The PDK used here is ASAP7 with modified .lib files: the timing, capacitance and power values were changed, while the .lef, .gds and wire RC files are unchanged. All results below are for the modified .lib, and differ from what the original PDK gives.

===== src/rtl/f_fetch_ctrl_pkg.sv =====
// Shared types and constants for the fetch-stage sequencer.
// Fetch-address legality depends on F_FETCH_RANGE_CHK_EN (range check on top of alignment).
package f_fetch_ctrl_pkg;

    typedef enum logic [2:0] {
        FSTATE_IDLE = 3'd0,
        FSTATE_REQ  = 3'd1,
        FSTATE_WAIT = 3'd2,
        FSTATE_HOLD = 3'd3,
        FSTATE_DROP = 3'd4
    } fstate_e;

    localparam logic [31:0] RESET_PC_DEF   = 32'h0000_3000;
    localparam logic [31:0] EXC_VECTOR_DEF = 32'h0000_4180;
    localparam logic [31:0] TEXT_LO        = 32'h0000_3000;
    localparam logic [31:0] TEXT_HI        = 32'h0000_6ffc;
    localparam logic [4:0]  EXC_ADEL       = 5'd4;

    function automatic logic fetch_addr_ok(input logic [31:0] addr);
`ifdef F_FETCH_RANGE_CHK_EN
        return ((addr & 32'h3) == 32'h0) && (addr >= TEXT_LO) && (addr <= TEXT_HI);
`else
        return (addr & 32'h3) == 32'h0;
`endif
    endfunction

endpackage


===== src/rtl/f_fetch_ctrl_if.sv =====
// Instruction-memory bus between the fetch sequencer (master) and memory (slave).
interface f_fetch_ctrl_if;

    logic        imem_req;
    logic [31:0] imem_addr;
    logic        imem_gnt;
    logic        imem_rvalid;
    logic [31:0] imem_rdata;

    modport master (
        output imem_req,
        output imem_addr,
        input  imem_gnt,
        input  imem_rvalid,
        input  imem_rdata
    );

    modport slave (
        input  imem_req,
        input  imem_addr,
        output imem_gnt,
        output imem_rvalid,
        output imem_rdata
    );

endinterface


===== src/rtl/f_fetch_ctrl_redirect_sel.sv =====
// Redirect priority (exception over eret), target select and fetch-address legality.
// Legality honours F_FETCH_RANGE_CHK_EN through the package helper.
module f_fetch_ctrl_redirect_sel
    import f_fetch_ctrl_pkg::*;
#(
    parameter logic [31:0] EXC_VECTOR = EXC_VECTOR_DEF
) (
    input  logic        exc_req_i,
    input  logic        eret_req_i,
    input  logic [31:0] epc_i,
    input  logic [31:0] npc_i,
    input  logic [31:0] cur_pc_i,
    output logic        redir_o,
    output logic [31:0] target_o,
    output logic        target_ok_o,
    output logic        npc_ok_o,
    output logic        cur_ok_o
);

    always_comb begin
        redir_o     = exc_req_i | eret_req_i;
        target_o    = exc_req_i ? EXC_VECTOR : epc_i;
        target_ok_o = fetch_addr_ok(target_o);
        npc_ok_o    = fetch_addr_ok(npc_i);
        cur_ok_o    = fetch_addr_ok(cur_pc_i);
    end

endmodule


===== src/rtl/f_fetch_ctrl.sv =====
// Fetch-stage sequencer: owns the F-stage PC, drives the instruction bus, holds the word for D.
// Optional range check on fetch addresses is enabled by defining F_FETCH_RANGE_CHK_EN.
module f_fetch_ctrl
    import f_fetch_ctrl_pkg::*;
#(
    parameter logic [31:0] RESET_PC   = RESET_PC_DEF,
    parameter logic [31:0] EXC_VECTOR = EXC_VECTOR_DEF
) (
    input  logic                  clk,
    input  logic                  reset,
    input  logic                  d_stall_i,
    input  logic [31:0]           npc_in_i,
    input  logic                  exc_req_i,
    input  logic                  eret_req_i,
    input  logic [31:0]           epc_i,
    f_fetch_ctrl_if.master        imem,
    output logic [31:0]           f_pc_o,
    output logic [31:0]           f_instr_o,
    output logic                  f_valid_o,
    output logic                  f_adel_o
);

    fstate_e     state_q;
    logic [31:0] pc_q;
    logic [31:0] instr_q;
    logic        valid_q;
    logic        adel_q;
    logic        req_q;

    logic        redir;
    logic [31:0] target;
    logic        target_ok;
    logic        npc_ok;
    logic        cur_ok;

    f_fetch_ctrl_redirect_sel #(
        .EXC_VECTOR (EXC_VECTOR)
    ) u_redirect_sel (
        .exc_req_i   (exc_req_i),
        .eret_req_i  (eret_req_i),
        .epc_i       (epc_i),
        .npc_i       (npc_in_i),
        .cur_pc_i    (pc_q),
        .redir_o     (redir),
        .target_o    (target),
        .target_ok_o (target_ok),
        .npc_ok_o    (npc_ok),
        .cur_ok_o    (cur_ok)
    );

    // req_q is computed together with the PC it will present, so a legal
    // address is on the bus in the very first REQ cycle.
    always_ff @(posedge clk) begin
        if (reset) begin
            state_q <= FSTATE_IDLE;
            pc_q    <= RESET_PC;
            instr_q <= 32'h0;
            valid_q <= 1'b0;
            adel_q  <= 1'b0;
            req_q   <= 1'b0;
        end else begin
            unique case (state_q)
                FSTATE_IDLE: begin
                    state_q <= FSTATE_REQ;
                    if (redir) begin
                        pc_q  <= target;
                        req_q <= target_ok;
                    end else begin
                        req_q <= cur_ok;
                    end
                end
                FSTATE_REQ: begin
                    if (redir) begin
                        pc_q <= target;
                        if (req_q && imem.imem_gnt) begin
                            state_q <= FSTATE_DROP;
                            req_q   <= 1'b0;
                        end else begin
                            req_q <= target_ok;
                        end
                    end else if (!cur_ok) begin
                        state_q <= FSTATE_HOLD;
                        valid_q <= 1'b1;
                        adel_q  <= 1'b1;
                        instr_q <= 32'h0;
                        req_q   <= 1'b0;
                    end else if (imem.imem_gnt) begin
                        state_q <= FSTATE_WAIT;
                        req_q   <= 1'b0;
                    end
                end
                FSTATE_WAIT: begin
                    if (redir) begin
                        pc_q <= target;
                        // Response landing with the redirect is the one to discard.
                        if (imem.imem_rvalid) begin
                            state_q <= FSTATE_REQ;
                            req_q   <= target_ok;
                        end else begin
                            state_q <= FSTATE_DROP;
                        end
                    end else if (imem.imem_rvalid) begin
                        state_q <= FSTATE_HOLD;
                        instr_q <= imem.imem_rdata;
                        valid_q <= 1'b1;
                        adel_q  <= 1'b0;
                    end
                end
                FSTATE_HOLD: begin
                    if (redir) begin
                        state_q <= FSTATE_REQ;
                        pc_q    <= target;
                        valid_q <= 1'b0;
                        adel_q  <= 1'b0;
                        req_q   <= target_ok;
                    end else if (!d_stall_i) begin
                        state_q <= FSTATE_REQ;
                        pc_q    <= npc_in_i;
                        valid_q <= 1'b0;
                        adel_q  <= 1'b0;
                        req_q   <= npc_ok;
                    end
                end
                FSTATE_DROP: begin
                    if (redir) begin
                        pc_q <= target;
                    end
                    if (imem.imem_rvalid) begin
                        state_q <= FSTATE_REQ;
                        req_q   <= redir ? target_ok : cur_ok;
                    end
                end
                default: begin
                    state_q <= FSTATE_IDLE;
                    req_q   <= 1'b0;
                    valid_q <= 1'b0;
                    adel_q  <= 1'b0;
                end
            endcase
        end
    end

    assign imem.imem_req  = req_q;
    assign imem.imem_addr = pc_q;
    assign f_pc_o         = pc_q;
    assign f_instr_o      = instr_q;
    assign f_valid_o      = valid_q;
    assign f_adel_o       = adel_q;

endmodule


===== src/flat_wrapper.sv =====
// flat-port wrapper written by rule: the top's interface ports become plain ports
module f_fetch_ctrl_flat import f_fetch_ctrl_pkg::*;
#(
    parameter logic [31:0] RESET_PC   = RESET_PC_DEF,
    parameter logic [31:0] EXC_VECTOR = EXC_VECTOR_DEF
)
  (clk, reset, d_stall_i, npc_in_i, exc_req_i, eret_req_i, epc_i, f_pc_o, f_instr_o, f_valid_o, f_adel_o, imem_imem_req, imem_imem_addr, imem_imem_gnt, imem_imem_rvalid, imem_imem_rdata);
  f_fetch_ctrl_if imem_i ();
  input  logic clk;
  input  logic reset;
  input  logic d_stall_i;
  input  logic [31:0] npc_in_i;
  input  logic exc_req_i;
  input  logic eret_req_i;
  input  logic [31:0] epc_i;
  output logic [31:0] f_pc_o;
  output logic [31:0] f_instr_o;
  output logic f_valid_o;
  output logic f_adel_o;
  output wire logic [$bits(imem_i.imem_req)-1:0] imem_imem_req;
  output wire logic [$bits(imem_i.imem_addr)-1:0] imem_imem_addr;
  input wire logic [$bits(imem_i.imem_gnt)-1:0] imem_imem_gnt;
  input wire logic [$bits(imem_i.imem_rvalid)-1:0] imem_imem_rvalid;
  input wire logic [$bits(imem_i.imem_rdata)-1:0] imem_imem_rdata;
  assign imem_imem_req = imem_i.imem_req;
  assign imem_imem_addr = imem_i.imem_addr;
  assign imem_i.imem_gnt = imem_imem_gnt;
  assign imem_i.imem_rvalid = imem_imem_rvalid;
  assign imem_i.imem_rdata = imem_imem_rdata;
  f_fetch_ctrl #(.RESET_PC(RESET_PC), .EXC_VECTOR(EXC_VECTOR)) u_core (.clk(clk), .reset(reset), .d_stall_i(d_stall_i), .npc_in_i(npc_in_i), .exc_req_i(exc_req_i), .eret_req_i(eret_req_i), .epc_i(epc_i), .imem(imem_i), .f_pc_o(f_pc_o), .f_instr_o(f_instr_o), .f_valid_o(f_valid_o), .f_adel_o(f_adel_o));
endmodule

===== config.mk =====
export PLATFORM = asap7
export DESIGN_NAME = f_fetch_ctrl_flat
export DESIGN_NICKNAME = d
export VERILOG_FILES = /design/src/rtl/f_fetch_ctrl_pkg.sv /design/src/rtl/f_fetch_ctrl_if.sv /design/src/rtl/f_fetch_ctrl_redirect_sel.sv /design/src/rtl/f_fetch_ctrl.sv /design/src/flat_wrapper.sv
export SDC_FILE = /design/constraint.sdc
export NUM_CORES = 1
export LEC_CHECK = 0
export BUFFER_PORTS_ARGS = -buffer_cell BUFx2_ASAP7_75t_R
export CORE_MARGIN = 1
export CORE_UTILIZATION = 35
export CORNER = WC
export DETAILED_ROUTE_END_ITERATION = 10
export HOLD_SLACK_MARGIN = 3.0
export SLEW_MARGIN = 20
export SYNTH_ARGS = -nofsm -noshare
export SYNTH_HDL_FRONTEND = slang
export SYNTH_SLANG_ARGS = --single-unit
export TNS_END_PERCENT = 5
export WC_NLDM_LIB_FILES = /design/modified/asap7sc7p5t_AO_RVT_SS_nldm_211120.lib /design/modified/asap7sc7p5t_INVBUF_RVT_SS_nldm_220122.lib /design/modified/asap7sc7p5t_OA_RVT_SS_nldm_211120.lib /design/modified/asap7sc7p5t_SIMPLE_RVT_SS_nldm_211120.lib /design/modified/asap7sc7p5t_SEQ_RVT_SS_nldm_220123.lib

===== constraint.sdc =====
# times in ps, capacitances in fF
create_clock -name clk -period 339 [get_ports clk]
set_input_delay 33.9 -clock clk [delete_from_list [all_inputs] [get_ports clk]]
set_output_delay 33.9 -clock clk [all_outputs]
set_load 0.5 [all_outputs]

===== asap7_excerpts/config.mk =====
# From asap7/config.mk (excerpt)
# The design's config.mk overrides what is set with ?=.
export DONT_USE_CELLS          = *x1p*_ASAP7* *xp*_ASAP7*
export DONT_USE_CELLS          += SDF* ICG*
export PLACE_DENSITY ?= 0.60
export MIN_ROUTING_LAYER       ?= M2
export MIN_CLK_ROUTING_LAYER   ?= M4
export MAX_ROUTING_LAYER       ?= M7

===== asap7_excerpts/tech.lef =====
# From asap7/lef/asap7_tech_1x_201209.lef (excerpt)
LAYER M1
  TYPE ROUTING ;
  DIRECTION VERTICAL ;
  PITCH 0.036 ;
  WIDTH 0.018 ;
END M1
LAYER M2
  TYPE ROUTING ;
  DIRECTION HORIZONTAL ;
  WIDTH 0.018 ;
  PITCH 0.045 0.036 ;
END M2
LAYER M3
  TYPE ROUTING ;
  DIRECTION VERTICAL ;
  PITCH 0.036 ;
  WIDTH 0.018 ;
END M3
LAYER M4
  TYPE ROUTING ;
  DIRECTION HORIZONTAL ;
  PITCH 0.048 ;
  WIDTH 0.024 ;
END M4
LAYER M5
  TYPE ROUTING ;
  DIRECTION VERTICAL ;
  PITCH 0.048 ;
  WIDTH 0.024 ;
END M5
LAYER M6
  TYPE ROUTING ;
  DIRECTION HORIZONTAL ;
  PITCH 0.064 ;
  WIDTH 0.032 ;
END M6
LAYER M7
  TYPE ROUTING ;
  DIRECTION VERTICAL ;
  PITCH 0.064 ;
  WIDTH 0.032 ;
  TYPE ROUTING ;
  DIRECTION VERTICAL ;
END M7
# From asap7/lef/asap7sc7p5t_28_R_1x_220121a.lef (excerpt)
SITE asap7sc7p5t
  CLASS CORE ;
  SIZE 0.054 BY 0.270 ;
END asap7sc7p5t

===== asap7_excerpts/setRC.tcl =====
# From asap7/setRC.tcl (excerpt)
# kohm/um and fF/um, for estimates until the routed wires are extracted.
set_layer_rc -layer M2 -resistance 4.62311E-02 -capacitance 1.84542E-01
set_layer_rc -layer M3 -resistance 3.63251E-02 -capacitance 1.53955E-01
set_layer_rc -layer M4 -resistance 2.03083E-02 -capacitance 1.89434E-01
set_layer_rc -layer M5 -resistance 1.93005E-02 -capacitance 1.71593E-01
set_layer_rc -layer M6 -resistance 1.18619E-02 -capacitance 1.76146E-01
set_layer_rc -layer M7 -resistance 1.25311E-02 -capacitance 1.47030E-01
set_wire_rc -signal -resistance 3.23151E-02 -capacitance 1.73323E-01
set_wire_rc -clock -resistance 5.13971E-02 -capacitance 1.44549E-01

===== asap7_excerpts/modified/cells.lib =====
/* Modified .lib (not the original ASAP7 values) */
/* An excerpt, not the whole library; the values are the modified ones that the flow read. It holds,
   for a selection of cell families, the type with the most total area after synthesis of run 1. It
   also covers part of the worst setup path after layout of run 1. Delay tables are given for some
   arcs of that path, cut to the rows and columns near its slews and loads. The other tables are
   samples, cut to their first index points. All files have the units and conditions of the first.
   Other cells, attributes and tables are omitted. */
/* /design/modified/asap7sc7p5t_AO_RVT_SS_nldm_211120.lib (modified) */
library (asap7sc7p5t_AO_RVT_SS_nldm_211120) {
  delay_model : table_lookup;
  capacitive_load_unit (1,ff);
  leakage_power_unit : "1pW";
  time_unit : "1ps";
  voltage_unit : "1V";
  nom_voltage : 0.63;
  lu_table_template (delay_template_7x7_x1) {
    variable_1 : input_net_transition;
    variable_2 : total_output_net_capacitance;
  }
  cell (AO21x2_ASAP7_75t_R) {
    area : 0.10206;
    pin (Y) {
      direction : output;
      function : "(A1 * A2) + (B)";
      max_capacitance : 92.16;
      timing () {
        related_pin : "A2";
        timing_sense : positive_unate;
        timing_type : combinational;
        cell_rise (delay_template_7x7_x1) {
          index_1 ("5, 10, 20");
          index_2 ("5.76, 11.52, 23.04");
          values ( \
            "27.9564, 39.6707, 62.6671", \
            "28.978, 40.6939, 63.6976", \
            "30.9506, 42.6776, 65.6809" \
          );
        }
      }
    }
    pin (A1) {
      direction : input;
      capacitance : 0.494355;
      rise_capacitance : 0.494355;
      fall_capacitance : 0.487703;
    }
    pin (A2) {
      direction : input;
      capacitance : 0.508499;
      rise_capacitance : 0.508499;
      fall_capacitance : 0.508399;
    }
    pin (B) {
      direction : input;
      capacitance : 0.509076;
      rise_capacitance : 0.505473;
      fall_capacitance : 0.509076;
    }
  }
  cell (AOI21x1_ASAP7_75t_R) {
    area : 0.11664;
    leakage_power () {
      value : 3925.03;
    }
    pin (Y) {
      direction : output;
      function : "(!A1 * !B) + (!A2 * !B)";
      max_capacitance : 23.04;
    }
    pin (A1) {
      direction : input;
      capacitance : 0.988272;
      rise_capacitance : 0.979978;
      fall_capacitance : 0.988272;
    }
    pin (A2) {
      direction : input;
      capacitance : 0.849938;
      rise_capacitance : 0.849938;
      fall_capacitance : 0.847779;
    }
    pin (B) {
      direction : input;
      capacitance : 1.0237;
      rise_capacitance : 1.0237;
      fall_capacitance : 1.02167;
    }
  }
}
/* /design/modified/asap7sc7p5t_INVBUF_RVT_SS_nldm_220122.lib (modified) */
library (asap7sc7p5t_INVBUF_RVT_SS_nldm_211120) {
  lu_table_template (delay_template_7x7_x1) {
    variable_1 : input_net_transition;
    variable_2 : total_output_net_capacitance;
  }
  power_lut_template (power_template_7x7_x1) {
    variable_1 : input_transition_time;
    variable_2 : total_output_net_capacitance;
  }
  cell (BUFx2_ASAP7_75t_R) {
    area : 0.0729;
    leakage_power () {
      value : 3168.31;
    }
    pin (Y) {
      direction : output;
      function : "A";
      max_capacitance : 92.16;
      internal_power () {
        related_pin : "A";
        rise_power (power_template_7x7_x1) {
          index_1 ("5, 10, 20");
          index_2 ("1.44, 2.88, 5.76");
          values ( \
            "0.128718, 0.134581, 0.139169", \
            "0.126939, 0.132605, 0.137242", \
            "0.123023, 0.127825, 0.13272" \
          );
        }
      }
    }
    pin (A) {
      direction : input;
      capacitance : 0.46598;
      rise_capacitance : 0.46598;
      fall_capacitance : 0.465865;
    }
  }
  cell (BUFx3_ASAP7_75t_R) {
    area : 0.08748;
    pin (Y) {
      direction : output;
      function : "A";
      max_capacitance : 92.16;
      timing () {
        related_pin : "A";
        timing_sense : positive_unate;
        timing_type : combinational;
        cell_rise (delay_template_7x7_x1) {
          index_1 ("40, 80");
          index_2 ("2.88, 5.76, 11.52");
          values ( \
            "24.8329, 29.2316, 37.5737", \
            "31.3389, 35.8538, 44.2597" \
          );
        }
      }
    }
    pin (A) {
      direction : input;
      capacitance : 0.54069;
      rise_capacitance : 0.540644;
      fall_capacitance : 0.54069;
    }
  }
  cell (INVx1_ASAP7_75t_R) {
    area : 0.04374;
    leakage_power () {
      value : 1018.31;
    }
    pin (Y) {
      direction : output;
      function : "!A";
      max_capacitance : 46.08;
      timing () {
        related_pin : "A";
        timing_sense : negative_unate;
        timing_type : combinational;
        cell_rise (delay_template_7x7_x1) {
          index_1 ("5, 10, 20");
          index_2 ("0.72, 1.44");
          values ( \
            "9.33987, 13.7459", \
            "11.0032, 15.4396", \
            "14.2974, 18.8271" \
          );
        }
      }
    }
    pin (A) {
      direction : input;
      capacitance : 0.601917;
      rise_capacitance : 0.601917;
      fall_capacitance : 0.601236;
    }
  }
}
/* /design/modified/asap7sc7p5t_OA_RVT_SS_nldm_211120.lib (modified) */
library (asap7sc7p5t_OA_RVT_SS_nldm_211120) {
  lu_table_template (delay_template_7x7_x1) {
    variable_1 : input_net_transition;
    variable_2 : total_output_net_capacitance;
  }
  power_lut_template (power_template_7x7_x1) {
    variable_1 : input_transition_time;
    variable_2 : total_output_net_capacitance;
  }
  cell (OA21x2_ASAP7_75t_R) {
    area : 0.10206;
    leakage_power () {
      value : 4866.58;
    }
    pin (Y) {
      direction : output;
      function : "(A1 * B) + (A2 * B)";
      max_capacitance : 92.16;
      timing () {
        related_pin : "A2";
        timing_sense : positive_unate;
        timing_type : combinational;
        cell_rise (delay_template_7x7_x1) {
          index_1 ("5, 10, 20, 40");
          index_2 ("1.44, 2.88");
          values ( \
            "30.4723, 36.42", \
            "32.0719, 38.0509", \
            "35.4571, 41.3753", \
            "41.9666, 47.8593" \
          );
        }
      }
      internal_power () {
        related_pin : "B";
        when : "(!A1 * A2)";
        rise_power (power_template_7x7_x1) {
          index_1 ("5, 10");
          index_2 ("1.44, 2.88, 5.76");
          values ( \
            "0.14316, 0.149449, 0.155308", \
            "0.141157, 0.147224, 0.153185" \
          );
        }
      }
    }
    pin (A1) {
      direction : input;
      capacitance : 0.405274;
      rise_capacitance : 0.401581;
      fall_capacitance : 0.405274;
    }
    pin (A2) {
      direction : input;
      capacitance : 0.42891;
      rise_capacitance : 0.42891;
      fall_capacitance : 0.428295;
    }
    pin (B) {
      direction : input;
      capacitance : 0.41997;
      rise_capacitance : 0.41997;
      fall_capacitance : 0.415182;
    }
  }
}
/* /design/modified/asap7sc7p5t_SIMPLE_RVT_SS_nldm_211120.lib (modified) */
library (asap7sc7p5t_SIMPLE_RVT_SS_nldm_211120) {
  lu_table_template (delay_template_7x7_x1) {
    variable_1 : input_net_transition;
    variable_2 : total_output_net_capacitance;
  }
  cell (AND4x1_ASAP7_75t_R) {
    area : 0.10206;
    leakage_power () {
      value : 3250.99;
    }
    pin (Y) {
      direction : output;
      function : "(A * B * C * D)";
      max_capacitance : 46.08;
      timing () {
        related_pin : "B";
        timing_sense : positive_unate;
        timing_type : combinational;
        cell_rise (delay_template_7x7_x1) {
          index_1 ("40, 80, 160");
          index_2 ("0.72, 1.44");
          values ( \
            "35.5351, 40.1737", \
            "41.4467, 46.263", \
            "50.5409, 55.4489" \
          );
        }
      }
    }
    pin (A) {
      direction : input;
      capacitance : 0.436918;
      rise_capacitance : 0.436398;
      fall_capacitance : 0.436918;
    }
    pin (B) {
      direction : input;
      capacitance : 0.403643;
      rise_capacitance : 0.403643;
      fall_capacitance : 0.396684;
    }
    pin (C) {
      direction : input;
      capacitance : 0.400774;
      rise_capacitance : 0.400774;
      fall_capacitance : 0.392605;
    }
    pin (D) {
      direction : input;
      capacitance : 0.41592;
      rise_capacitance : 0.41592;
      fall_capacitance : 0.406694;
    }
  }
  cell (NAND2x1_ASAP7_75t_R) {
    area : 0.08748;
    leakage_power () {
      value : 1988.8;
    }
    pin (Y) {
      direction : output;
      function : "(!A) + (!B)";
      max_capacitance : 46.08;
      timing () {
        related_pin : "A";
        timing_sense : negative_unate;
        timing_type : combinational;
        cell_rise (delay_template_7x7_x1) {
          index_1 ("20, 40");
          index_2 ("1.44, 2.88, 5.76");
          values ( \
            "20.0966, 27.6255, 42.5078", \
            "26.0343, 33.6939, 48.2822" \
          );
        }
      }
    }
    pin (A) {
      direction : input;
      capacitance : 0.91565;
      rise_capacitance : 0.91565;
      fall_capacitance : 0.883496;
    }
    pin (B) {
      direction : input;
      capacitance : 0.9152;
      rise_capacitance : 0.915108;
      fall_capacitance : 0.9152;
    }
  }
  cell (NOR2x1_ASAP7_75t_R) {
    area : 0.08748;
    leakage_power () {
      value : 2299.3;
    }
    pin (Y) {
      direction : output;
      function : "(!A * !B)";
      max_capacitance : 46.08;
      timing () {
        related_pin : "A";
        timing_sense : negative_unate;
        timing_type : combinational;
        cell_rise (delay_template_7x7_x1) {
          index_1 ("5, 10, 20");
          index_2 ("0.72, 1.44");
          values ( \
            "15.4786, 20.6402", \
            "17.2902, 22.4902", \
            "20.4264, 25.6652" \
          );
        }
      }
    }
    pin (A) {
      direction : input;
      capacitance : 0.949607;
      rise_capacitance : 0.922223;
      fall_capacitance : 0.949607;
    }
    pin (B) {
      direction : input;
      capacitance : 0.965211;
      rise_capacitance : 0.965211;
      fall_capacitance : 0.96347;
    }
  }
  cell (OR3x1_ASAP7_75t_R) {
    area : 0.08748;
    leakage_power () {
      value : 2583.74;
    }
    pin (Y) {
      direction : output;
      function : "(A) + (B) + (C)";
      max_capacitance : 46.08;
      timing () {
        related_pin : "C";
        timing_sense : positive_unate;
        timing_type : combinational;
        cell_rise (delay_template_7x7_x1) {
          index_1 ("20, 40, 80, 160");
          index_2 ("0.72, 1.44, 2.88");
          values ( \
            "18.8643, 22.4758, 29.4044", \
            "23.3547, 26.9878, 33.9382", \
            "29.5091, 33.1751, 40.1363", \
            "37.9554, 41.7819, 48.7741" \
          );
        }
      }
    }
    pin (A) {
      direction : input;
      capacitance : 0.571146;
      rise_capacitance : 0.571146;
      fall_capacitance : 0.570377;
    }
    pin (B) {
      direction : input;
      capacitance : 0.531339;
      rise_capacitance : 0.524481;
      fall_capacitance : 0.531339;
    }
    pin (C) {
      direction : input;
      capacitance : 0.531881;
      rise_capacitance : 0.52259;
      fall_capacitance : 0.531881;
    }
  }
  cell (XOR2x2_ASAP7_75t_R) {
    area : 0.16038;
    leakage_power () {
      value : 4509.4;
    }
    pin (Y) {
      direction : output;
      function : "(A * !B) + (!A * B)";
      max_capacitance : 92.16;
      timing () {
        related_pin : "A";
        timing_sense : positive_unate;
        timing_type : combinational;
        when : "!B";
        cell_rise (delay_template_7x7_x1) {
          index_1 ("5, 10");
          index_2 ("1.44, 2.88, 5.76");
          values ( \
            "30.4528, 36.0815, 45.7798", \
            "31.7956, 37.4123, 47.1037" \
          );
        }
      }
    }
    pin (A) {
      direction : input;
      capacitance : 0.610024;
      rise_capacitance : 0.564125;
      fall_capacitance : 0.610024;
    }
    pin (B) {
      direction : input;
      capacitance : 0.648832;
      rise_capacitance : 0.648832;
      fall_capacitance : 0.643069;
    }
  }
}
/* /design/modified/asap7sc7p5t_SEQ_RVT_SS_nldm_220123.lib (modified) */
library (asap7sc7p5t_SEQ_RVT_SS_nldm_220123) {
  lu_table_template (delay_template_7x7) {
    variable_1 : input_net_transition;
    variable_2 : total_output_net_capacitance;
  }
  power_lut_template (passive_power_template_7x1) {
    variable_1 : input_transition_time;
  }
  cell (DFFHQNx1_ASAP7_75t_R) {
    area : 0.2916;
    leakage_power () {
      value : 6453.89;
    }
    pin (QN) {
      direction : output;
      function : "IQN";
      max_capacitance : 46.08;
      timing () {
        related_pin : "CLK";
        timing_sense : non_unate;
        timing_type : rising_edge;
        cell_fall (delay_template_7x7) {
          index_1 ("20, 40");
          index_2 ("1.44, 2.88, 5.76");
          values ( \
            "58.702, 67.9899, 81.5172", \
            "63.5496, 72.8396, 86.3694" \
          );
        }
      }
    }
    pin (CLK) {
      direction : input;
      capacitance : 0.460037;
      rise_capacitance : 0.459964;
      fall_capacitance : 0.460037;
      internal_power () {
        when : "(!D * !QN)";
        fall_power (passive_power_template_7x1) {
          index_1 ("5, 10, 20");
          values ( \
            "0.428737, 0.426739, 0.422847" \
          );
        }
      }
    }
    pin (D) {
      direction : input;
      capacitance : 0.540468;
      rise_capacitance : 0.540468;
      fall_capacitance : 0.534217;
    }
    ff (IQN,IQNN) {
      clocked_on : "CLK";
      next_state : "!D";
    }
  }
}

Results with the modified .lib:
Cells and area after synthesis of run 1, for the excerpt's cell types
instances and area
  cell                           number  area of all instances (sq um)
  DFFHQNx1                       70      20.412
  BUFx2                          138     10.060
  OA21x2                         38      3.878
  AOI21x1                        33      3.849
  NAND2x1                        40      3.499
  AND4x1                         34      3.470
  INVx1                          76      3.324
  OR3x1                          8       0.700
  NOR2x1                         7       0.612
  BUFx3                          2       0.175
  XOR2x2                         1       0.160
  types not in the excerpt (19)  133     13.574
  all cells                      580     63.715

Slew, load and delay along the final worst setup path of run 1
Loads are pin plus wire capacitance. Wire resistance can move a delay away from a plain table lookup.

launch
  path kind = reg2reg
  clock arrival at the launching flip-flop = 56.9 ps

arc by arc
  cell      arc        edge in and out  wire delay to the input (ps)  input transition (ps)  load (fF)  arc delay (ps)
  DFFHQNx1  CLK to QN  rise to fall     0.0                           22.2                   2.73       67.5
  NAND2x1   A to Y     fall to rise     0.2                           38.3                   3.37       35.5
  OR3x1     C to Y     rise to rise     0.3                           49.2                   0.63       24.3
  AO21x2    A2 to Y    rise to rise     0.1                           11.4                   12.11      40.8
  BUFx3     A to Y     rise to rise     0.8                           61.1                   10.89      39.2
  AND4x1    B to Y     rise to rise     2.3                           41.1                   0.49       34.2
  OA21x2    A2 to Y    rise to rise     0.0                           14.8                   0.70       30.6

at the end point
  arrival time = 332.8 ps
  data required time = 382.6 ps
  slack = 49.8 ps

Results with the modified .lib:
==> parameters.txt, run 1 <==
Parameter                              Value

Global routing
  Vias in the first global route    5053
  Pin count of the biggest net entering global routing    44
  Total global-route track usage    0.0746
  Overflow after GRT    0
  First-pass GRT wire length    between 2000 and 2500 um

STA
  Final worst path period need    289 ps
  Setup violation total in the final timing report    0
  Worst-case clock skew    between 3 and 4 ps
  Unrepaired setup endpoints after global routing    no
  Max-slew violation count    0
  Highest clock rate    between 3000 and 4000 MHz
  Hold violation count in the final report    0
  Least setup slack across all paths after layout    49.8 ps
  Setup_tns    0 ps
  Worst hold margin    6.84 ps
  Relative max-transition margin    0.573
  Final critical-path share of the clock period    0.853
  Transition time of the tightest slew-check pin    about 140 ps

Floorplanning
  I/O pin count    about 200
  Standard-cell rows    just under 50
  DIE HEIGHT    approximately 15 um
  Die X    approximately 15 um
  Placeable core region    about 180 sq um
  Starting density of the core    0.358
  Die ar.    between 200 and 250 sq um

Worst setup path
  Worst setup SP type    flip-flop
  Cell count of the worst reg-to-reg path    6
  Crit. End Element    flip-flop
  Critical path's top delay family    simple AND/OR/NAND/NOR gates
  Delay contributed by the slowest stage of the critical path    67 ps
  Reg-to-Reg Start    u_core.f_pc_o[0]
  Top fanout value on the critical path    14
  Kind of critical path    flip-flop to flip-flop
  Cell chain of the critical path    NAND2x1, OR3x1, AO21x2, BUFx3, AND4x1, OA21x2
  Signal arrival time at the worst endpoint    333 ps
  Number of buffer and inverter stages on the critical path    1
  FF-to-FF End    u_core.f_instr_o[30]
  Flop2flop setup slack    between 40 and 50 ps
  Critical Path Start    u_core.f_pc_o[0]
  Worst-path cell with the longest stage delay    DFFHQNx1_ASAP7_75t_R
  CP Data Required Time    around 380 ps
  Stages on worst setup path    6

Finish
  Final core utilization    0.418
  Most common library cell in the layout ignoring fill and taps    BUFx2_ASAP7_75t_R
  Number of inserted diodes    0
  # fillers    roughly 940
  Final net count    around 780
  Final instance count without filler cells    775
  Layout overhead on the synthesized area    16.7%
  Share of final-layout standard cells stronger than drive strength 1    0.477
  Highest-count cells in the layout ignoring fill and taps    203 x BUFx2_ASAP7_75t_R, 75 x INVx1_ASAP7_75t_R, 70 x DFFHQNx1_ASAP7_75t_R

Synth
  Main flop type after synthesis    DFFHQNx1_ASAP7_75t_R
  Top cells by area, synth    DFFHQNx1_ASAP7_75t_R 32%, BUFx2_ASAP7_75t_R 16%, OA21x2_ASAP7_75t_R 6.1%
  Instance count of the mapped netlist    580
  Fraction of synthesized cell area taken by the top area cell type    0.320
  Distinct cell type count of the synthesized netlist    30
  Mean cell area of the mapped netlist    around 0.11 sq um
  Post-synthesis sequential area ratio    0.320
  Async set or reset register ratio after synthesis    0
  Number of nets produced by synthesis    683
  Synth Cell Area    63.7 sq um
  Library cell occupying the most area in the post-synthesis netlist    DFFHQNx1_ASAP7_75t_R
  Post-synthesis register bit count    70
  Synthesis Warnings    1

Placed design
  Global placement routability congestion    0.569
  Setup Slack @ Placement    ~36 ps
  Count of input and output buffers    roughly 200
  Post-placement cell count    between 700 and 800
  Half-perimeter wire length after detailed placement    roughly 1100 um

Clock tree
  Clock buffer count from CTS    9
  Maximum number of buffers from clock root to sink    2
  Cts repair resizes    0
  Clock-pin slew reported for the worst setup and hold paths after clock tree synthesis    about 24 ps
  Clock Sinks    70
  CTS tree    done
  H-tree lvl count    3
  Skew-Pair Late Insertion Delay    58 ps
  Post-CTS setup buffer count    0
  Cell at the root of the clock tree    BUFx4_ASAP7_75t_R

Min path
  Path category of the worst min-delay check    primary input to flip-flop
  Hold endpoint    u_core.state_q[2]
  Launch point of the worst hold path    reset
  WHS Path Cells    3

Power
  Worst VDD drop    between 1.5 and 2 mV
  Power per unit of standard cell area    6310 nW/um^2
  Internal power summed over all cells    about 0.00032 W
  Clock network power share    0.251
  Sw Share    0.317
  Switch Pwr    0.000149 W
  Combinational share of power    0.302
  P_leak    1890 nW
  Portion of total power attributed to sequential cells    0.447

Drt
  Number of nets still failing antenna checks after routing    0
  Iter 0 DRT Violations    between 100 and 150
  Detailed Routing Iterations Pass 1    4
  Overall via count from detail_route    roughly 5000
  Total routed wirelength    between 1000 and 1500 um
  Routed vias/inst    about 6.5
  DR WL/cell    approximately 1.9 um
  Remaining design rule violation count    0

Job
  Maxcap violations    0

Status
  Run status    complete, no violations
## logic make-up after synthesis
group / count (synthesis) / synth area share
compound gates: 152 / 0.257
simple gates: 139 / 0.203
buf+inv: 218 / 0.217
flops: 70 / 0.320
xor+xnor: 1 / 0.00252
## tightest hold or removal path: cells and delay by family
kind,cells,cell delay [ps]
buffers and inverters,2,36
AO/OA/AOI/OAI,1,9
## how the worst max path moves through the flow
stage | endpoint | slack (ps)
after global routing | u_core.f_instr_o[30] | 37
after CTS | u_core.f_instr_o[29] | 50
final | u_core.f_instr_o[30] | 50
after floorplan | u_core.f_pc_o[10] | 35
after global placement | u_core.f_pc_o[7] | 40
after detailed placement | u_core.f_pc_o[8] | 36
## cells in the mapped netlist (2+ instances only)
master / n
OA211x2_ASAP7_75t_R: 33
NAND2x1_ASAP7_75t_R: 40
AOI21x1_ASAP7_75t_R: 33
AO21x1_ASAP7_75t_R: 38
INVx1_ASAP7_75t_R: 76
OR5x1_ASAP7_75t_R: 2
OAI21x1_ASAP7_75t_R: 2
OR4x1_ASAP7_75t_R: 4
OR2x2_ASAP7_75t_R: 2
NOR2x1_ASAP7_75t_R: 7
AND4x1_ASAP7_75t_R: 34
BUFx6f_ASAP7_75t_R: 2
AO221x1_ASAP7_75t_R: 2
BUFx2_ASAP7_75t_R: 138
OA21x2_ASAP7_75t_R: 38
OR3x1_ASAP7_75t_R: 8
BUFx3_ASAP7_75t_R: 2
AND2x2_ASAP7_75t_R: 5
AND3x1_ASAP7_75t_R: 34
DFFHQNx1_ASAP7_75t_R: 70
## per-stage QoR
step           cell area, sq um  power (W)
5_1_grt                    74.4   0.000489
3_5_place_dp               72.8   0.000358
4_1_cts                    74.4   0.000474
6_report                   74.4   0.000469
2_1_floorplan              63.7   0.000329
3_3_place_gp               72.8   0.000357
## registers in the layout, indices dropped and copies added, names as in the netlist
| signal | count |
|---|---|
| u_core.f_pc_o | 32 |
| u_core.state_q | 3 |
| u_core.f_adel_o | 1 |
| u_core.imem.imem_req | 1 |
| u_core.f_instr_o | 32 |
| u_core.f_valid_o | 1 |
## what timing repair did
action	4_1_cts	5_1_grt
hold buffers	1	0
endpoints found under the hold margin	3	0
setup endpoints to repair	0	0
## area by class of cell
class                      instances  area [sq um]  area share
clock inverter                     5         0.408     0.00549
multi-input combinational        292          29.5       0.396
inverter                          76          3.34      0.0449
sequential                        70          20.4       0.274
tap                               98          2.86      0.0384
clock buffer                      11          1.11      0.0149
timing repair buffer             223          16.8       0.226
## per-layer routing
metal	vias to the layer above	global-route usage	routed length (um)
M7	-	0	0
M6	0	0	0
M5	0	0.0501	141
M4	134	0.0313	140
M3	352	0.136	657
M2	2549	0.152	544
M1	2037	-	-
## power by group through the flow
stage	clock, W	sequential, W	combinational [W]
after floorplan	0	0.000215	0.000114
after global placement	0	0.000216	0.000141
after detailed placement	0	0.000216	0.000142
after CTS	0.000122	0.000210	0.000142
after global routing	0.000129	0.000211	0.000149
final	0.000118	0.000210	0.000142
(Power assumes the default switching activity.)
==> run 2: changes to the inputs <==
Settings changed: CELL_PAD_IN_SITES_DETAIL_PLACEMENT set to 0, CELL_PAD_IN_SITES_GLOBAL_PLACEMENT set to 1, PLACE_DENSITY_LB_ADDON set to 0.1.
Results with the modified .lib:
==> run 2 against run 1 <==
  * Maximum frequency is 3.4% lower
  * Register-to-register slack worse by 10 ps
  * Die area stayed put
  * Routed wire length is 1.5% higher
  * Combinational power hardly changed
  * Critical path type unchanged
  * Design area is 0.35% lower
  * Worst hold slack better by 0.48 ps
  * Non-clock buffer count is 2 lower
  * Sequential power hardly changed
  * First-iteration DRC count is 30% higher
  * Global-route usage hardly changed
  * Sequential share of layout area is 0.097 points higher
==> parameters.txt, run 2 (synthesized netlist as in run 1, its figures left out) <==
Parameter                              Value

Min path
  Path category of the worst min-delay check    primary input to flip-flop
  Launch point of the worst hold path    reset

Power
  Post-route total power    0.000465 W (-1.0%)
  Power per unit of standard cell area    6270 nW/um^2 (-0.66%)
  Internal power summed over all cells    0.000322 W (+0.94%)
  Worst VDD drop    1.85 mV (-7.0%)
  Sw Share    0.304 (-0.0134)
  Combinational share of power    0.300 (-0.002)
  P_leak    1880 nW (-0.31%)
  Portion of total power attributed to sequential cells    0.453 (+0.006)
  Clock network power share    0.247 (-0.004)
  Switch Pwr    0.000141 W (-5.2%)

Drt
  Remaining design rule violation count    0 (unchanged)
  Iter 0 DRT Violations    142 (+30%)
  Overall via count from detail_route    4981 (-1.8%)
  Total routed wirelength    1510 um (+1.5%)
  Number of nets still failing antenna checks after routing    0 (unchanged)
  Routed length on M3    629 um (-4.3%)
  Top layer in use    M5
  Detailed Routing Iterations Pass 1    4 (unchanged)
  Wire length on M4    153 um (+9.3%)
  DR WL/cell    1.95 um (+1.9%)
  Routed vias/inst    6.45 (-1.4%)
  Wire length on M2    577 um (+6.1%)

Clock tree
  Maximum number of buffers from clock root to sink    2 (unchanged)
  H-tree lvl count    3 (unchanged)
  Clock Sinks    70 (unchanged)
  Clock buffer count from CTS    9 (unchanged)
  Clock-pin slew reported for the worst setup and hold paths after clock tree synthesis    22 ps (about the same)
  Total of hold buffers inserted after clock tree synthesis    1 (unchanged)
  Skew-Pair Late Insertion Delay    58 ps (about the same)
  CTS tree    done
  Cts repair resizes    0 (unchanged)
  Post-CTS setup buffer count    0 (unchanged)
  Cell at the root of the clock tree    BUFx4_ASAP7_75t_R

STA
  Worst-case clock skew    3.95 ps (-0.0504 ps)
  Unrepaired setup endpoints after global routing    no
  Transition time of the tightest slew-check pin    121 ps (-15.8 ps)
  Max-slew violation count    0 (unchanged)
  Setup_tns    0 ps (unchanged)
  Setup violation total in the final timing report    0 (unchanged)
  Hold violation count in the final report    0 (unchanged)
  Final worst path period need    299 ps (+10.2 ps)
  Relative max-transition margin    0.622 (+0.0493)
  Final critical-path share of the clock period    0.883 (+0.0301)
  Highest clock rate    3340 MHz (-3.4%)

Global routing
  Total global-route track usage    0.0747 (about the same)
  First-pass GRT wire length    2320 um (-0.90%)
  Vias in the first global route    4886 (-3.3%)
  Pin count of the biggest net entering global routing    65 (+48%)
  Overflow after GRT    0 (unchanged)

Status
  Run status    complete, no violations

Worst setup path
  Critical Path Start    u_core.state_q[0]
  Worst setup path endpoint    u_core.f_pc_o[28]
  Top fanout value on the critical path    64 (+50)
  Cell chain of the critical path    BUFx3, NOR2x1, AO21x1, AOI22x1, BUFx6f, NAND2x1, OA211x2
  Worst setup SP type    flip-flop
  Kind of critical path    flip-flop to flip-flop
  FF-to-FF End    u_core.f_pc_o[28]
  Flop2flop setup slack    40 ps (-10 ps)
  Cell count of the worst reg-to-reg path    7 (+1)
  Delay contributed by the slowest stage of the critical path    66 ps (about the same)
  Reg-to-Reg Start    u_core.state_q[0]
  CP Data Required Time    390 ps (+7 ps)
  Worst-path cell with the longest stage delay    DFFHQNx1_ASAP7_75t_R
  Crit. End Element    flip-flop
  Signal arrival time at the worst endpoint    350 ps (+18 ps)

Finish
  Highest-count cells in the layout ignoring fill and taps    205 x BUFx2_ASAP7_75t_R, 75 x INVx1_ASAP7_75t_R, 70 x DFFHQNx1_ASAP7_75t_R
  Number of inserted diodes    0 (unchanged)
  Layout overhead on the synthesized area    16.3%
  Share of final-layout standard cells stronger than drive strength 1    0.475 (-0.00233)
  Final net count    773 (-0.26%)
  Most common library cell in the layout ignoring fill and taps    BUFx2_ASAP7_75t_R

Floorplanning
  Starting density of the core    0.358 (unchanged)
  Standard-cell rows    49 (unchanged)
  Placeable core region    178 sq um (unchanged)
  Die X    15.5 um (unchanged)
  DIE HEIGHT    15.5 um (unchanged)
  Die ar.    240 sq um (unchanged)
  I/O pin count    202 (unchanged)

Placed design
  Global placement routability congestion    0.569 (about the same)
  Half-perimeter wire length after detailed placement    1130 um (-1.6%)
  Count of input and output buffers    201 (unchanged)

Job
  Maxcap violations    0 (unchanged)
-- run 2: cell count changes in the layout (fill, tap and decap cells not counted), sizes merged --
cell,change
BUF,+1
INV,-4
-- run 2: layout make-up --
type | instances | area, sq um
Clock inverter | 1 | 0.0583
Inverter | 76 | 3.34
Timing Repair Buffer | 221 | 16.6
Sequential cell | 70 | 20.4
Fill cell | 979 | 104
Multi-Input combinational cell | 292 | 29.5
Tap cell | 98 | 2.86
Clock buffer | 14 | 1.37
-- run 2: worst max-delay path, delay by kind of cell, from the launching register on --
family / cells / cell delay, ps
AO/OA/AOI/OAI: 3 / 93
buffers and inverters: 2 / 64
flip-flops: 1 / 66
AND/OR/NAND/NOR: 2 / 42
-- run 2: metal layers --
layer  vias to the layer above  GRT usage
M5                           0     0.0511
M7                           -          0
M6                           0          0
M4                         122     0.0352
M1                        2032          -
M2                        2496      0.159
M3                         331      0.126
-- run 2: metrics by stage --
step | util | setup slack [ps] | cell area, sq um | cells | hold WS [ps]
2_1_floorplan | - | 35.1 | 63.7 | 580 | 50.1
3_3_place_gp | 0.408 | 36.6 | 72.6 | 756 | 56.1
3_5_place_dp | 0.408 | 34.6 | 72.6 | 756 | 56.1
4_1_cts | 0.417 | 48.1 | 74.1 | 772 | 4.74
5_1_grt | 0.417 | 32.0 | 74.1 | 772 | 4.52
6_report | 0.417 | 39.6 | 74.1 | 772 | 7.32
-- run 2: power by group through the flow --
stage	Clock (W)	Sequential (W)	Combinational, W
3_5_place_dp	0	0.000216	0.000140
6_report	0.000115	0.000210	0.000139
4_1_cts	0.000119	0.000211	0.000140
3_3_place_gp	0	0.000216	0.000140
2_1_floorplan	0	0.000215	0.000114
5_1_grt	0.000125	0.000211	0.000147
-- run 2: how the worst min path moves through the flow --
stage,end,slack (ps),cells past startpoint
after floorplan,u_core.state_q[2],50,2
after global placement,u_core.state_q[2],56,2
after detailed placement,u_core.state_q[2],56,2
after CTS,u_core.state_q[2],5,3
after global routing,u_core.state_q[2],5,3
final,u_core.state_q[2],7,3
==> run 3: changes to the inputs <==
==> constraint.sdc (replaced) <==
# times in ps, capacitances in fF
create_clock -name clk -period 339 [get_ports clk]
set_input_delay 50.85 -clock clk [delete_from_list [all_inputs] [get_ports clk]]
set_output_delay 50.85 -clock clk [all_outputs]
set_load 0.5 [all_outputs]
Results with the modified .lib:
==> run 3 against run 2 <==
  * Combinational power hardly changed
  * Worst setup slack worse by 22 ps
  * Worst hold slack better by 3.4 ps
  * Register-to-register slack worse by 22 ps
  * Routed wire length is 0.33% lower
  * Design area is 0.24% lower
  * Final cell count is 0.26% lower
  * Clock power hardly changed
  * Core utilization is 0.098 points lower
  * Critical path type unchanged
  * Largest cell class unchanged
==> parameters.txt, run 3 (synthesized netlist as in run 1, its figures left out) <==
Parameter                              Value

Worst setup path
  Worst setup SP type    flip-flop
  Kind of critical path    flip-flop to flip-flop
  Signal arrival time at the worst endpoint    364 ps (+13 ps)
  CP Data Required Time    382 ps (-8 ps)
  Top fanout value on the critical path    64 (unchanged)
  Crit. End Element    flip-flop

STA
  Setup violation total in the final timing report    0 (unchanged)
  Relative max-transition margin    0.555 (-0.0676)
  Worst-case clock skew    3.91 ps (-0.0336 ps)
  Least setup slack across all paths after layout    18.1 ps (-21.5 ps)
  Hold violation count in the final report    0 (unchanged)
  Transition time of the tightest slew-check pin    143 ps (+21.6 ps)
  Final worst path period need    321 ps (+21.5 ps)
  Final critical-path share of the clock period    0.947 (+0.0635)
  Setup_tns    0 ps (unchanged)
  Highest clock rate    3120 MHz (-6.7%)
  Unrepaired setup endpoints after global routing    no
  Max-slew violation count    0 (unchanged)

Power
  Power per unit of standard cell area    6270 nW/um^2 (about the same)
  P_leak    1880 nW (-0.24%)
  Worst VDD drop    1.48 mV (-20%)

Floorplanning
  I/O pin count    202 (unchanged)
  Placeable core region    178 sq um (unchanged)
  DIE HEIGHT    15.5 um (unchanged)
  Die X    15.5 um (unchanged)
  Standard-cell rows    49 (unchanged)
  Starting density of the core    0.358 (unchanged)
  Die ar.    240 sq um (unchanged)

Placed design
  Placement-stage cell area    72.5 sq um (-0.16%)
  Count of input and output buffers    201 (unchanged)
  Setup Slack @ Placement    19.9 ps (-14.7 ps)
  Half-perimeter wire length after detailed placement    1120 um (-0.62%)
  Global placement routability congestion    0.567 (-0.49%)

Clock tree
  Maximum number of buffers from clock root to sink    2 (unchanged)
  Skew-Pair Late Insertion Delay    58 ps (about the same)
  Cts repair resizes    0 (unchanged)
  Clock Sinks    70 (unchanged)
  Clock-pin slew reported for the worst setup and hold paths after clock tree synthesis    23 ps (about the same)
  Cell at the root of the clock tree    BUFx4_ASAP7_75t_R
  Clock buffer count from CTS    9 (unchanged)
  CTS tree    done
  H-tree lvl count    3 (unchanged)
  Post-CTS setup buffer count    0 (unchanged)
  Total of hold buffers inserted after clock tree synthesis    0 (-1)

Finish
  # fillers    972 (-0.72%)
  Number of inserted diodes    0 (unchanged)
  Final core utilization    0.416 (-0.000983)
  Highest-count cells in the layout ignoring fill and taps    203 x BUFx2_ASAP7_75t_R, 75 x INVx1_ASAP7_75t_R, 70 x DFFHQNx1_ASAP7_75t_R
  Layout overhead on the synthesized area    16.1%
  Fin area    73.9 sq um (-0.24%)
  Final net count    770 (-0.39%)
  Most common library cell in the layout ignoring fill and taps    BUFx2_ASAP7_75t_R
  Share of final-layout standard cells stronger than drive strength 1    0.473 (-0.00156)

Global routing
  Pin count of the biggest net entering global routing    65 (unchanged)
  Vias in the first global route    4909 (+0.47%)
  Total global-route track usage    0.0744 (-0.000300)
  First-pass GRT wire length    2330 um (+0.39%)
  Overflow after GRT    0 (unchanged)

Job
  Maxcap violations    0 (unchanged)

Min path
  Path category of the worst min-delay check    primary input to flip-flop

Drt
  DR WL/cell    1.95 um (about the same)
  Iter 0 DRT Violations    135 (-4.9%)
  Number of nets still failing antenna checks after routing    0 (unchanged)
  Overall via count from detail_route    5046 (+1.3%)
  Detailed Routing Iterations Pass 1    4 (unchanged)
  Remaining design rule violation count    0 (unchanged)
  Total routed wirelength    1500 um (-0.33%)
  Routed vias/inst    6.55 (+1.6%)

Status
  Run status    complete, no violations
[run 3: cell types whose count changed in the layout (fill, tap and decap cells not counted)]
cell                before  now
INVx4_ASAP7_75t_R        0    1
BUFx4f_ASAP7_75t_R       2    1
INVx2_ASAP7_75t_R        2    4
BUFx6f_ASAP7_75t_R       4    5
BUFx2_ASAP7_75t_R      205  203
BUFx3_ASAP7_75t_R       15   12
[run 3: cell type report]
type	count	area [sq um]	area share
Tap cell	98	2.86	0.0386
Multi-Input combinational cell	292	29.5	0.398
Clock inverter	4	0.262	0.00355
Clock buffer	12	1.18	0.0160
Inverter	76	3.34	0.0451
Sequential cell	70	20.4	0.276
Timing Repair Buffer	218	16.4	0.222
[run 3: final timing paths]
path                     startpoint                end  slack, ps  cells past startpoint
setup reg to reg  u_core.state_q[0]  u_core.f_pc_o[29]         18                      5
hold reg to reg   u_core.f_pc_o[13]  u_core.f_pc_o[13]         72                      2
setup / recovery  u_core.state_q[0]  u_core.f_pc_o[29]         18                      5
hold / removal                reset  u_core.state_q[2]         11                      2
[run 3: where the power goes]
part | internal, W | switching [W]
logic | 0.0000698 | 0.0000667
registers | 0.000201 | 0.00000975
clock network | 0.0000460 | 0.0000684
[run 3: through the flow]
step / cells / hold WS (ps) / total power, W
CTS: 770 / 8.78 / 0.000468
finish: 770 / 10.7 / 0.000464
global placement: 754 / 71.9 / 0.000355
floorplan: 580 / 67.0 / 0.000329
detailed placement: 754 / 71.4 / 0.000355
global route: 770 / 7.62 / 0.000482
[run 3: critical path, stage by stage, from the launching register on]
cell and delay (ps):
DFFHQNx1_ASAP7_75t_R 84, NOR2x1_ASAP7_75t_R 43, AO21x1_ASAP7_75t_R 25, AOI22x1_ASAP7_75t_R 14, BUFx6f_ASAP7_75t_R 32, OA211x2_ASAP7_75t_R 69
[run 3: layer usage]
| metal | share of wire | GRT usage | routed length, um |
|---|---|---|---|
| M2 | 0.39 | 0.162 | 588 |
| M3 | 0.41 | 0.123 | 616 |
| M4 | 0.097 | 0.0310 | 145 |
| M5 | 0.10 | 0.0547 | 150 |
| M6 | 0 | 0 | 0 |
| M7 | 0 | 0 | 0 |
